## config.mk

```make
export PLATFORM = ihp-sg13g2
export DESIGN_NAME = tpx3_rx_aligner
export DESIGN_NICKNAME = d
export VERILOG_FILES = /design/src/rtl/tpx3_rx_aligner.sv
export SDC_FILE = /design/constraint.sdc
export NUM_CORES = 1
export LEC_CHECK = 0
export BUFFER_PORTS_ARGS = -buffer_cell sg13g2_buf_2
export CORE_UTILIZATION = 45
export DETAILED_ROUTE_END_ITERATION = 7
export HOLD_SLACK_MARGIN = 0.15
export PLACE_DENSITY_LB_ADDON = 0.15
export SLEW_MARGIN = 40
export SYNTH_ARGS = -nofsm -noshare
export SYNTH_HDL_FRONTEND = slang
export SYNTH_SLANG_ARGS = --single-unit
```

## constraint.sdc

```tcl
create_clock -name i_clk320 -period 2.86 [get_ports i_clk320]
set_input_delay 0.143 -clock i_clk320 [delete_from_list [all_inputs] [get_ports i_clk320]]
set_output_delay 0.143 -clock i_clk320 [all_outputs]
set_load 0.02 [all_outputs]
```

## src/rtl/tpx3_rx_aligner.sv

```systemverilog
// ---------------------------------------------------------------------------
// tpx3_rx_aligner
//   Comma aligner for one Timepix3 8b/10b serial data lane. It sits between
//   the lane pin (sampled one bit per i_clk320 rising edge) and the 8b/10b
//   decoder. It finds K28.5 commas, locks the 10-bit symbol boundary, and
//   emits one aligned symbol every 10 clocks. It also tracks loss of lock.
//
//   Lock acquisition: SEARCH -> CHECK -> LOCKED after LOCK_COMMAS commas
//   that land on the same boundary. The first comma counts toward that
//   total. Lock drops after LOSS_COMMAS consecutive commas seen off the
//   locked boundary.
//
// Ports
//   i_clk320      in   1   bit clock, one line bit per rising edge
//   i_rst_n       in   1   asynchronous active-low reset
//   i_enable      in   1   0: FSM held in SEARCH, counters cleared, no output
//   i_rx_bit      in   1   serial line bit, 8b/10b bit 'a' transmitted first
//   o_data_out    out  10  aligned symbol, bit0='a' ... bit9='j'
//   o_data_valid  out  1   one-cycle strobe, o_data_out valid
//   o_data_k      out  1   o_data_out is K28.5 (either disparity)
//   o_locked      out  1   FSM is in LOCKED
//   o_loss_cnt    out  8   lock-loss events, saturates at 255
// ---------------------------------------------------------------------------
module tpx3_rx_aligner #(
  parameter int LOCK_COMMAS = 4,
  parameter int LOSS_COMMAS = 3
) (
  input  logic       i_clk320,
  input  logic       i_rst_n,
  input  logic       i_enable,
  input  logic       i_rx_bit,
  output logic [9:0] o_data_out,
  output logic       o_data_valid,
  output logic       o_data_k,
  output logic       o_locked,
  output logic [7:0] o_loss_cnt
);

  localparam int GW = $clog2(LOCK_COMMAS + 1);
  localparam int MW = $clog2(LOSS_COMMAS + 1);

  // K28.5 as it sits in the shift register (bit0 = 'a'), both disparities.
  localparam logic [9:0] K285_RDN = 10'b0101111100;
  localparam logic [9:0] K285_RDP = 10'b1010000011;

  localparam logic [GW-1:0] GOOD_ONE  = GW'(1);
  localparam logic [GW-1:0] GOOD_LAST = GW'(LOCK_COMMAS - 1);
  localparam logic [MW-1:0] MISS_ONE  = MW'(1);
  localparam logic [MW-1:0] MISS_LAST = MW'(LOSS_COMMAS - 1);
  localparam logic [3:0]    PHASE_MAX = 4'd9;

  typedef enum logic [1:0] {
    ST_SEARCH = 2'd0,
    ST_CHECK  = 2'd1,
    ST_LOCKED = 2'd2
  } state_t;

  // Full-symbol K28.5 match, independent of running disparity.
  function automatic logic is_comma(input logic [9:0] sym);
    return (sym == K285_RDN) || (sym == K285_RDP);
  endfunction

  logic [9:0]    r_sr;
  logic [3:0]    r_bit_cnt;
  logic [GW-1:0] r_good_cnt;
  logic [MW-1:0] r_miss_cnt;
  state_t        r_state;

  logic          w_comma;
  logic          w_aligned;
  logic          w_realign;

  // Comma/phase decode on the current shift-register contents.
  always_comb begin
    w_comma   = is_comma(r_sr);
    w_aligned = (r_bit_cnt == PHASE_MAX);
    w_realign = 1'b0;
    if (i_enable && w_comma) begin
      case (r_state)
        ST_SEARCH: w_realign = 1'b1;
        ST_CHECK:  w_realign = !w_aligned;
        default:   w_realign = 1'b0;  // LOCKED never moves the boundary
      endcase
    end else begin
      w_realign = 1'b0;
    end
  end

  // Line shift register: newest bit enters at bit9, oldest leaves bit0.
  always_ff @(posedge i_clk320 or negedge i_rst_n) begin
    if (!i_rst_n) begin
      r_sr <= 10'd0;
    end else begin
      r_sr <= {i_rx_bit, r_sr[9:1]};
    end
  end

  // Mod-10 symbol phase. A realign zeroes it so that the next boundary is
  // exactly ten edges after the comma that caused it.
  always_ff @(posedge i_clk320 or negedge i_rst_n) begin
    if (!i_rst_n) begin
      r_bit_cnt <= 4'd0;
    end else if (w_realign) begin
      r_bit_cnt <= 4'd0;
    end else if (r_bit_cnt == PHASE_MAX) begin
      r_bit_cnt <= 4'd0;
    end else begin
      r_bit_cnt <= r_bit_cnt + 4'd1;
    end
  end

  // Alignment FSM together with its registered outputs.
  always_ff @(posedge i_clk320 or negedge i_rst_n) begin
    if (!i_rst_n) begin
      r_state      <= ST_SEARCH;
      r_good_cnt   <= '0;
      r_miss_cnt   <= '0;
      o_data_out   <= 10'd0;
      o_data_valid <= 1'b0;
      o_data_k     <= 1'b0;
      o_locked     <= 1'b0;
      o_loss_cnt   <= 8'd0;
    end else if (!i_enable) begin
      // Loss counter is neither bumped nor cleared while disabled.
      r_state      <= ST_SEARCH;
      r_good_cnt   <= '0;
      r_miss_cnt   <= '0;
      o_data_valid <= 1'b0;
      o_locked     <= 1'b0;
    end else begin
      // Emission depends on the state before this edge, so the symbol that
      // completes lock is not emitted.
      if ((r_state == ST_LOCKED) && w_aligned) begin
        o_data_out   <= r_sr;
        o_data_k     <= w_comma;
        o_data_valid <= 1'b1;
      end else begin
        o_data_valid <= 1'b0;
      end

      case (r_state)
        ST_SEARCH: begin
          if (w_comma) begin
            r_good_cnt <= GOOD_ONE;
            if (LOCK_COMMAS <= 1) begin
              r_state    <= ST_LOCKED;
              r_miss_cnt <= '0;
              o_locked   <= 1'b1;
            end else begin
              r_state <= ST_CHECK;
            end
          end
        end

        ST_CHECK: begin
          if (w_comma && w_aligned) begin
            r_good_cnt <= r_good_cnt + GOOD_ONE;
            if (r_good_cnt == GOOD_LAST) begin
              r_state    <= ST_LOCKED;
              r_miss_cnt <= '0;
              o_locked   <= 1'b1;
            end
          end else if (w_comma) begin
            // Boundary moved: restart the count on the new phase.
            r_good_cnt <= GOOD_ONE;
          end
        end

        ST_LOCKED: begin
          if (w_comma && w_aligned) begin
            r_miss_cnt <= '0;
          end else if (w_comma) begin
            if (r_miss_cnt == MISS_LAST) begin
              r_state    <= ST_SEARCH;
              r_good_cnt <= '0;
              r_miss_cnt <= '0;
              o_locked   <= 1'b0;
              if (o_loss_cnt != 8'hFF) begin
                o_loss_cnt <= o_loss_cnt + 8'd1;
              end
            end else begin
              r_miss_cnt <= r_miss_cnt + MISS_ONE;
            end
          end
        end

        default: begin
          r_state    <= ST_SEARCH;
          r_good_cnt <= '0;
          r_miss_cnt <= '0;
          o_locked   <= 1'b0;
        end
      endcase
    end
  end

endmodule

```

==> results_dict.tcl, run 1 <==
set metrics [dict create \
    status "finished clean" \
    wl_per_cell_um 25.0 \
    p_int_w 0.000967 \
    dp.cells 191 \
    fmax_ghz 0.682 \
    grt_start_max_net_pins 9 \
    yosysWarningCount 1 \
    finClkSkew_ns 0.00552 \
    yosysTopAreaCellShare_pct 60.9 \
    metal4WireLength_um 27 \
    cts_buffers 9 \
    r2r-start "r_state[0]" \
    port_buffers 24 \
    final_util_pct 52.9 \
    dpl.hpwl_um 3870 \
    clk_pin_slew_ns 0.05 \
    crit_fanout 8 \
    grt_pass1_vias 1394 \
    core_um2 7150 \
    die_x_um 122 \
    drv_cap 0 \
    worst_pin_slew_ns 0.378 \
    nNetsFinal 208 \
    synth.area.top_cells "dfrbpq_1, mux2_1, o21ai_1" \
    synthCells 163 \
    rows 22 \
    leakagePower_nw 226 \
    crit_required_ns 2.97 \
    setup_viol 0 \
    n_tap_cell 0 \
    worstHoldPathType "reg2reg" \
    drive_gt1_share_pct 19.2 \
    num_vias 1321 \
    cts_tree "built" \
    ys_ff_latch 42 \
    drv_fanout 0 \
    synth.most_common_cell "dfrbpq_1" \
    ff2ff_path_depth 4 \
    pwr_density_cell_nw_per_um2 305 \
    rsz0062_at_grt "false" \
    die_area_um2 14800 \
    clk_path_buf_depth 2 \
    yosysTopAreaCell "dfrbpq_1" \
    hold_violations 0 \
    finalWirelength_um 5190 \
    drc 0 \
    reg2reg_slack_ns 1.39 \
    crit_path_start_kind "register" \
    netlist_area_um2 3380 \
    synthFlopType "dfrbpq_1" \
    cts_resized 0 \
    holdPathStages 0 \
    finalWeightedCongestion 0.484 \
    hold_slack_ns 0.236 \
    htree_levels 3 \
    postCtsSetupBuffers 0 \
    dr.pass1.iters 4 \
    wl_metal3_um 2420 \
    holdCritStartpoint "r_sr[7]" \
    swShare_pct 16.2 \
    antenna_found_initial 0 \
    grt-ovfl-total 0 \
    ir_drop_uv 7110 \
    syn_to_final_growth_pct 11.9 \
    syn-mean-instance-area_um2 20.7 \
    seq_area_um2 2060 \
    drtIter0Drc 63 \
    reg2reg_to "o_data_out[8]" \
    clockRootBuffer "buf_4" \
    report.final.slew_viol_count 0 \
    num_antenna_cells 0 \
    period_minus_slack_ns 1.47 \
    n_fill_cell 409 \
    slew_headroom_pct 84.9 \
    track_usage_pct 5.25 \
    endpoint_kind "register" \
    multi_input_area_um2 1200 \
    hold_end "r_sr[6]" \
    die_h_um 122 \
    critPathArrivalTime_ns 1.57 \
    syn_nets 167 \
    p_comb_share_pct 5.5 \
    postRouteAntennaNets 0 \
    start_util_pct 47.3 \
    path_class "reg2reg" \
    cts_hold_buf 1 \
    fin_crit_sh_pct 51.3 \
    switchingPower_w 0.000187 \
    yosysSeqAreaShare_pct 60.9 \
    p_seq_share_pct 72.5 \
    routed_via_density 6.35 \
    pin_count 25 \
    grt_pass1_wl_um 8550 \
    stdcell_count 208 \
    setup_tns_ns 0 \
    synth_common_cells "dfrbpq_1, nor2_1, mux2_1, o21ai_1, nand2_1" \
    cts_sinks 42 \
    insertion_delay_ns 0.22 \
    synthDistinctLibCells 32 \
    drt-metal2-wl_um 2740 \
    p_clk_share_pct 22.0 \
]
layout make-up:
class                      count  share of cell area (%)
sequential                    42                    54.4
inverter                       7                    1.01
multi-input combinational    109                    31.9
clock buffer                   9                    3.46
clock inverter                 6                   0.864
timing repair buffer          35                    8.35
layout by cell type (no fill, tap or decap), types with 3 or more instances in the layout:
| cell type | synthesis | routed |
|---|---|---|
| nor3_1 | 4 | 4 |
| nor2_1 | 13 | 13 |
| nor2b_1 | 4 | 4 |
| a21oi_1 | 7 | 7 |
| nand2_1 | 11 | 11 |
| or4_1 | 3 | 3 |
| nand4_1 | 7 | 7 |
| o21ai_1 | 12 | 12 |
| nand2b_1 | 5 | 5 |
| nand3_1 | 4 | 4 |
| xor2_1 | 4 | 4 |
| inv_1 | 7 | 13 |
| nor4_1 | 3 | 3 |
| buf_1 | 1 | 9 |
| buf_4 | 1 | 9 |
| dfrbpq_1 | 42 | 42 |
| buf_2 | 1 | 24 |
| a22oi_1 | 3 | 3 |
| mux2_1 | 12 | 12 |
through the flow:
step | cell area (µm²) | worst slack [ns] | power, W
after global placement | 3580 | 1.43 | 0.000905
after CTS | 3760 | 1.36 | 0.00116
after detailed placement | 3580 | 1.37 | 0.000908
after global routing | 3780 | 1.26 | 0.00119
after floorplan | 3380 | 1.75 | 0.000884
final | 3780 | 1.39 | 0.00115
power groups by stage:
stage / sequential [W] / combinational [W] / clock, W
2_1_floorplan: 0.000842 / 0.0000421 / 0
3_3_place_gp: 0.000845 / 0.0000593 / 0
3_5_place_dp: 0.000846 / 0.0000614 / 0
4_1_cts: 0.000837 / 0.0000629 / 0.000259
5_1_grt: 0.000840 / 0.0000708 / 0.000284
6_report: 0.000837 / 0.0000634 / 0.000254
registers in the layout, indices dropped and copies added (netlist names):
register,count
r_miss_cnt,2
o_locked,1
o_data_k,1
o_data_valid,1
r_state,2
r_good_cnt,3
r_bit_cnt,4
o_data_out,10
o_loss_cnt,8
r_sr,10
critical path, stage by stage, from the launching register on:
cell	delay (ns)
dfrbpq_1	0.21
nand3b_1	0.36
nor3_2	0.31
buf_1	0.26
mux2_2	0.22
cell families (layout without fill, tap and decap cells):
group / after synthesis / in the layout / share of synthesized area, %
buffers and inverters: 12 / 57 / 3.44
xor gates and xnor gates: 6 / 6 / 2.58
and+or+nand+nor: 64 / 64 / 18.4
muxes: 13 / 13 / 7.04
AOI/OAI and AO/OA: 26 / 26 / 7.68
DFF: 42 / 42 / 60.9
worst max path at each step:
stage,from,endpoint,slack (ns),depth (start not counted)
floorplan,r_sr[8],o_loss_cnt[1],1.75,6
global route,r_state[0],o_data_out[7],1.26,4
CTS,r_state[0],o_data_out[8],1.36,4
global placement,i_enable,o_data_out[8],1.43,5
detailed placement,r_state[0],o_data_out[8],1.37,4
finish,r_state[0],o_data_out[8],1.39,4
routing by layer:
metal | track usage [%] | part of all wire (%)
Metal5 | 0 | 0
Metal4 | 0 | 0.52
Metal3 | 8.90 | 47
Metal2 | 12.5 | 53
Note: power is estimated with default switching activity, not from simulation.
==> run 2, diff against run 1 <==
--- a/config.mk
+++ b/config.mk
@@ -5,6 +5,7 @@
 export SDC_FILE = /design/constraint.sdc
 export NUM_CORES = 1
 export LEC_CHECK = 0
+export ABC_AREA = 1
 export BUFFER_PORTS_ARGS = -buffer_cell sg13g2_buf_2
 export CORE_UTILIZATION = 45
 export DETAILED_ROUTE_END_ITERATION = 7
==> constraint.sdc (replaced) <==
create_clock -name i_clk320 -period 1.4 [get_ports i_clk320]
set_input_delay 0.07 -clock i_clk320 [delete_from_list [all_inputs] [get_ports i_clk320]]
set_output_delay 0.07 -clock i_clk320 [all_outputs]
set_load 0.02 [all_outputs]
==> run 2 against run 1 <==
- non-clock buffer count grew 3
- clock power grew 110%
- via count grew 2.8%
- critical endpoint is now o_data_out[0]
- clock-buffer cell count is the same
- largest cell class unchanged
==> results_dict.tcl, run 2 <==
set metrics [dict create \
    status "finished clean" \
    placed_cell_area_um2 3650 \
    yosysTopAreaCellShare_pct 60.8 \
    dr.pass1.iters 4 \
    setup_viol 0 \
    crit_fanout 8 \
    yosysSeqAreaShare_pct 60.8 \
    core_um2 7190 \
    finClkSkew_ns 0.00507 \
    syn_to_final_growth_pct 14.1 \
    drive_gt1_share_pct 23.6 \
    drv_fanout 0 \
    period_minus_slack_ns 1.26 \
    path_class "reg2reg" \
    cts_tree "built" \
    synthFlopType "dfrbpq_1" \
    hold_violations 0 \
    grt_start_max_net_pins 9 \
    n_fill_cell 408 \
    drv_cap 0 \
    nNetsFinal 237 \
    p_clk_share_pct 21.5 \
    stdcell_area_um2 3860 \
    synth_common_cells "dfrbpq_1, nand2_1, nor2_1, inv_1, nand3_1" \
    crit_path_start_kind "register" \
    dpl.hpwl_um 4080 \
    die_area_um2 14800 \
    slew_headroom_pct 90.3 \
    seq_area_um2 2060 \
    die_h_um 122 \
    critPathArrivalTime_ns 1.35 \
    start_util_pct 47.1 \
    synth.area.top_cells "dfrbpq_1, nand2_1, nor2_1" \
    layout_common_cells "dfrbpq_1, nand2_1, buf_2, nor2_1, inv_1" \
    num_vias 1358 \
    synth.most_common_cell "dfrbpq_1" \
    insertion_delay_ns 0.22 \
    antenna_found_initial 0 \
    clk_path_buf_depth 2 \
    clk_pin_slew_ns 0.04 \
    endpoint_kind "register" \
    crit_required_ns 1.49 \
    die_x_um 122 \
    report.final.slew_viol_count 0 \
    pin_count 25 \
    htree_levels 3 \
    pwr_density_cell_nw_per_um2 626 \
    dp.cells 219 \
    netlist_area_um2 3380 \
    postRouteAntennaNets 0 \
    yosysWarningCount 1 \
    wl_per_cell_um 22.1 \
    ys_ff_latch 42 \
    p_comb_share_pct 6.4 \
    syn_nets 190 \
    ir_drop_uv 7170 \
    drc 0 \
    cts_buffers 9 \
    reg_top3 "o_data_out (10), r_sr (10), o_loss_cnt (8)" \
    rows 22 \
    drtIter0Drc 61 \
    yosysTopAreaCell "dfrbpq_1" \
    synthDistinctLibCells 25 \
    num_antenna_cells 0 \
    fmax_ghz 0.795 \
    syn-mean-instance-area_um2 18.2 \
    p_seq_share_pct 72.1 \
    fin_crit_sh_pct 89.9 \
    finalWeightedCongestion 0.482 \
    switchingPower_w 0.000406 \
    n_tap_cell 0 \
    setup_tns_ns 0 \
    stdcell_count 237 \
    clockRootBuffer "buf_4" \
    swShare_pct 16.8 \
    cts_sinks 42 \
    leakagePower_nw 224 \
    port_buffers 24 \
    worst_pin_slew_ns 0.244 \
    final_common_cell "dfrbpq_1" \
    track_usage_pct 5.32 \
    worstHoldPathType "in2reg" \
    finalWirelength_um 5250 \
    grt-ovfl-total 0 \
    rsz0062_at_grt "false" \
    p_int_w 0.00201 \
    grt_pass1_vias 1439 \
    multi_input_area_um2 1200 \
    grt_pass1_wl_um 8760 \
    synthCells 186 \
    routed_via_density 5.73 \
]
-- run 2: final cells by class --
| type | instances | share of cell area, % |
|---|---|---|
| clock inverter | 6 | 0.846 |
| timing repair buffer | 38 | 9.02 |
| multi-input combinational | 126 | 31.1 |
| sequential | 42 | 53.3 |
| inverter | 16 | 2.40 |
| clock buffer | 9 | 3.38 |
-- run 2: what timing repair did --
action,4_1_cts,5_1_grt
resized for setup,0,1
setup buffers,0,1
endpoints found under the hold margin,5,0
endpoints found under the setup margin,0,3
hold buffers,2,0
-- run 2: path summary, 6_finish.rpt --
check	endpoint	cells past startpoint	start	slack, ns
max	o_data_out[0]	8	r_bit_cnt[0]	0.14
min	r_good_cnt[0]	5	i_enable	0.17
max reg2reg	o_data_out[0]	8	r_bit_cnt[0]	0.14
min reg2reg	r_sr[8]	0	r_sr[9]	0.21
max in group asynchronous	o_data_out[0]	4	i_rst_n	0.44
min in group asynchronous	o_loss_cnt[6]	2	i_rst_n	0.44
-- run 2: stage by stage --
stage	setup slack [ns]	power (W)	utilization [%]	hold slack [ns]
after floorplan	0.275	0.00186	-	0.102
after global placement	0.203	0.00190	50.9	0.162
after detailed placement	0.143	0.00191	50.9	0.162
after CTS	0.127	0.00243	53.6	0.157
after global routing	0.00187	0.00250	53.7	0.170
final	0.142	0.00242	53.7	0.167
-- run 2: logic make-up (layout without fill, tap and decap cells) --
group,after synthesis,after routing,synth area share [%]
muxes,7,7,4.08
and+or+nand+nor,95,95,23.5
buffers and inverters,18,69,3.86
AOI/OAI and AO/OA,16,16,4.29
DFF,42,42,60.8
xor gates and xnor gates,8,8,3.43
-- run 2: power by group through the flow --
stage                     logic, W  registers (W)  clock network [W]
after floorplan           0.000105        0.00175                  0
after global placement    0.000142        0.00176                  0
after detailed placement  0.000148        0.00176                  0
after CTS                 0.000154        0.00174           0.000538
after global routing      0.000172        0.00175           0.000582
final                     0.000154        0.00174           0.000521
-- run 2: critical path, stage by stage, from the launching register on --
cell and delay [ns]:
dfrbpq_1 0.22, nand2_2 0.07, nor3_2 0.17, inv_1 0.08
nor2_2 0.13, buf_2 0.19, buf_1 0.15, nor2_1 0.06
a21oi_1 0.07
-- run 2: layer usage --
| metal | global-route usage, % | wire [µm] |
|---|---|---|
| Metal2 | 13.6 | 2820 |
| Metal4 | 0 | 31 |
| Metal3 | 8.30 | 2400 |
| Metal5 | 0 | 0 |
==> run 3, diff against run 2 <==
==> constraint.sdc (replaced) <==
create_clock -name i_clk320 -period 1.4 [get_ports i_clk320]
set_input_delay 0.28 -clock i_clk320 [delete_from_list [all_inputs] [get_ports i_clk320]]
set_output_delay 0.28 -clock i_clk320 [all_outputs]
set_load 0.02 [all_outputs]
==> run 3 against run 2 <==
- die area did not move
- via count up 3.9%
- sequential power hardly changed
- critical path depth increased by 1
- cell area increased by 0.85%
- power grew 0.64%
==> results_dict.tcl, run 3 (synthesis gave the netlist of run 2 again) <==
set metrics [dict create \
    p_clk_share_pct 21.7 \
    antenna_found_initial 0 \
    swShare_pct 17.2 \
    drc 0 \
    clk_pin_slew_ns 0.04 \
    ir_drop_uv 2530 \
    drtIter0Drc 101 \
    pwr_density_cell_nw_per_um2 625 \
    endpoint_kind "register" \
    p_comb_share_pct 6.6 \
    grt-ovfl-total 0 \
    period_minus_slack_ns 1.25 \
    clk_path_buf_depth 2 \
    grt_pass1_wl_um 8720 \
    setup_tns_ns 0 \
    core_um2 7190 \
    setup_viol 0 \
    ff2ff_path_depth 9 \
    finClkSkew_ns 0.00472 \
    cts_sinks 42 \
    finalWirelength_um 5470 \
    report.final.slew_viol_count 0 \
    dpl.hpwl_um 4170 \
    holdCritStartpoint "r_sr[9]" \
    insertion_delay_ns 0.23 \
    cts_tree "built" \
    p_seq_share_pct 71.7 \
    worstHoldPathType "reg2reg" \
    crit_fanout 8 \
    rows 22 \
    drive_gt1_share_pct 22.7 \
    start_util_pct 47.1 \
    reg2reg_slack_ns 0.15 \
    drv_fanout 0 \
    hold_slack_ns 0.217 \
    setup_ws_ns 0.155 \
    slew_headroom_pct 89.7 \
    num_vias 1411 \
    routed_via_density 5.83 \
    drv_cap 0 \
    final_common_cell "dfrbpq_1" \
    leakagePower_nw 220 \
    stdcell_count 242 \
    hold_violations 0 \
    die_h_um 122 \
    htree_levels 3 \
    clockRootBuffer "buf_4" \
    finalWeightedCongestion 0.481 \
    reg_top3 "o_data_out (10), r_sr (10), o_loss_cnt (8)" \
    syn_to_final_growth_pct 15.1 \
    crit_path_start_kind "register" \
    pre_cts_ws_ns 0.0840 \
    holdPathStages 0 \
    r2r-start "o_loss_cnt[0]" \
    dr.pass1.iters 4 \
    n_tap_cell 0 \
    grt_start_max_net_pins 9 \
    reg2reg_to "o_loss_cnt[3]" \
    wl_per_cell_um 22.6 \
    die_x_um 122 \
    crit_required_ns 1.50 \
    postRouteAntennaNets 0 \
    port_buffers 24 \
    dp.cells 226 \
    hold_end "r_sr[8]" \
    status "finished clean" \
    final_util_pct 54.2 \
    rsz0062_at_grt "false" \
    path_class "reg2reg" \
    die_area_um2 14800 \
    fin_crit_sh_pct 88.9 \
    crit_start "o_loss_cnt[0]" \
    grt_pass1_vias 1434 \
    num_antenna_cells 0 \
    pin_count 25 \
    critPathArrivalTime_ns 1.34 \
    worst_pin_slew_ns 0.259 \
    track_usage_pct 5.53 \
    nNetsFinal 242 \
    p_int_w 0.00201 \
    cts_buffers 9 \
    layout_common_cells "dfrbpq_1, nand2_1, buf_2, nor2_1, inv_1" \
    fmax_ghz 0.803 \
    postCtsSetupBuffers 0 \
    switchingPower_w 0.000419 \
]
-- run 3: changes by cell type in the layout (fill, tap and decap cells not counted) --
cell	before	now
buf_4	10	9
dlygate4sd3_1	2	1
nor2b_2	2	1
buf_8	0	1
buf_1	9	15
nor2b_1	2	3
-- run 3: worst max-delay path by stage --
stage,endpoint,slack (ns),cells after the start
global placement,o_loss_cnt[0],0.14,6
global route,o_loss_cnt[3],0.02,9
CTS,o_loss_cnt[3],0.1,9
detailed placement,o_loss_cnt[3],0.08,6
finish,o_loss_cnt[3],0.15,9
floorplan,o_loss_cnt[5],0.27,9
-- run 3: repair_timing --
action	4_1_cts	5_1_grt
setup endpoints to repair	0	5
endpoints found under the hold margin	1	0
resized for setup	0	1
hold buffers	1	0
-- run 3: final cells by class --
cell class                 count  area [µm²]
timing repair buffer          43         385
multi-input combinational    126        1200
clock inverter                 6        32.7
sequential                    42        2060
inverter                      16        92.5
clock buffer                   9         131
fill                         419        3290
-- run 3: layer usage --
metal   wire [µm]  global-route usage [%]  up-vias  part of all wire [%]
Metal5          0                       0        -                     0
Metal4        207                   0.193        0                   3.8
Metal3       2250                    8.25       27                    41
Metal2       3020                    14.4      632                    55
Metal1          -                       -      752                     -
-- run 3: critical path, cell delays in order, from the launching register on --
cell and delay (ns):
dfrbpq_1 0.23, nand2_1 0.11, nor2_2 0.08, nand2_1 0.08, nor2b_1 0.14, nand4_1 0.12
nand3_1 0.08, buf_2 0.13, nand2_1 0.08, o21ai_1 0.05
-- run 3: per-stage QoR --
step	power [W]	instance area (µm²)
3_5_place_dp	0.00192	3710
6_report	0.00243	3890
2_1_floorplan	0.00186	3380
3_3_place_gp	0.00190	3710
4_1_cts	0.00244	3890
5_1_grt	0.00252	3890
-- run 3: power groups by stage --
stage               clock [W]  sequential [W]  combinational, W
floorplan                   0         0.00175          0.000105
global placement            0         0.00176          0.000146
detailed placement          0         0.00176          0.000154
CTS                  0.000537         0.00174          0.000158
global route         0.000589         0.00175          0.000179
finish               0.000528         0.00174          0.000159
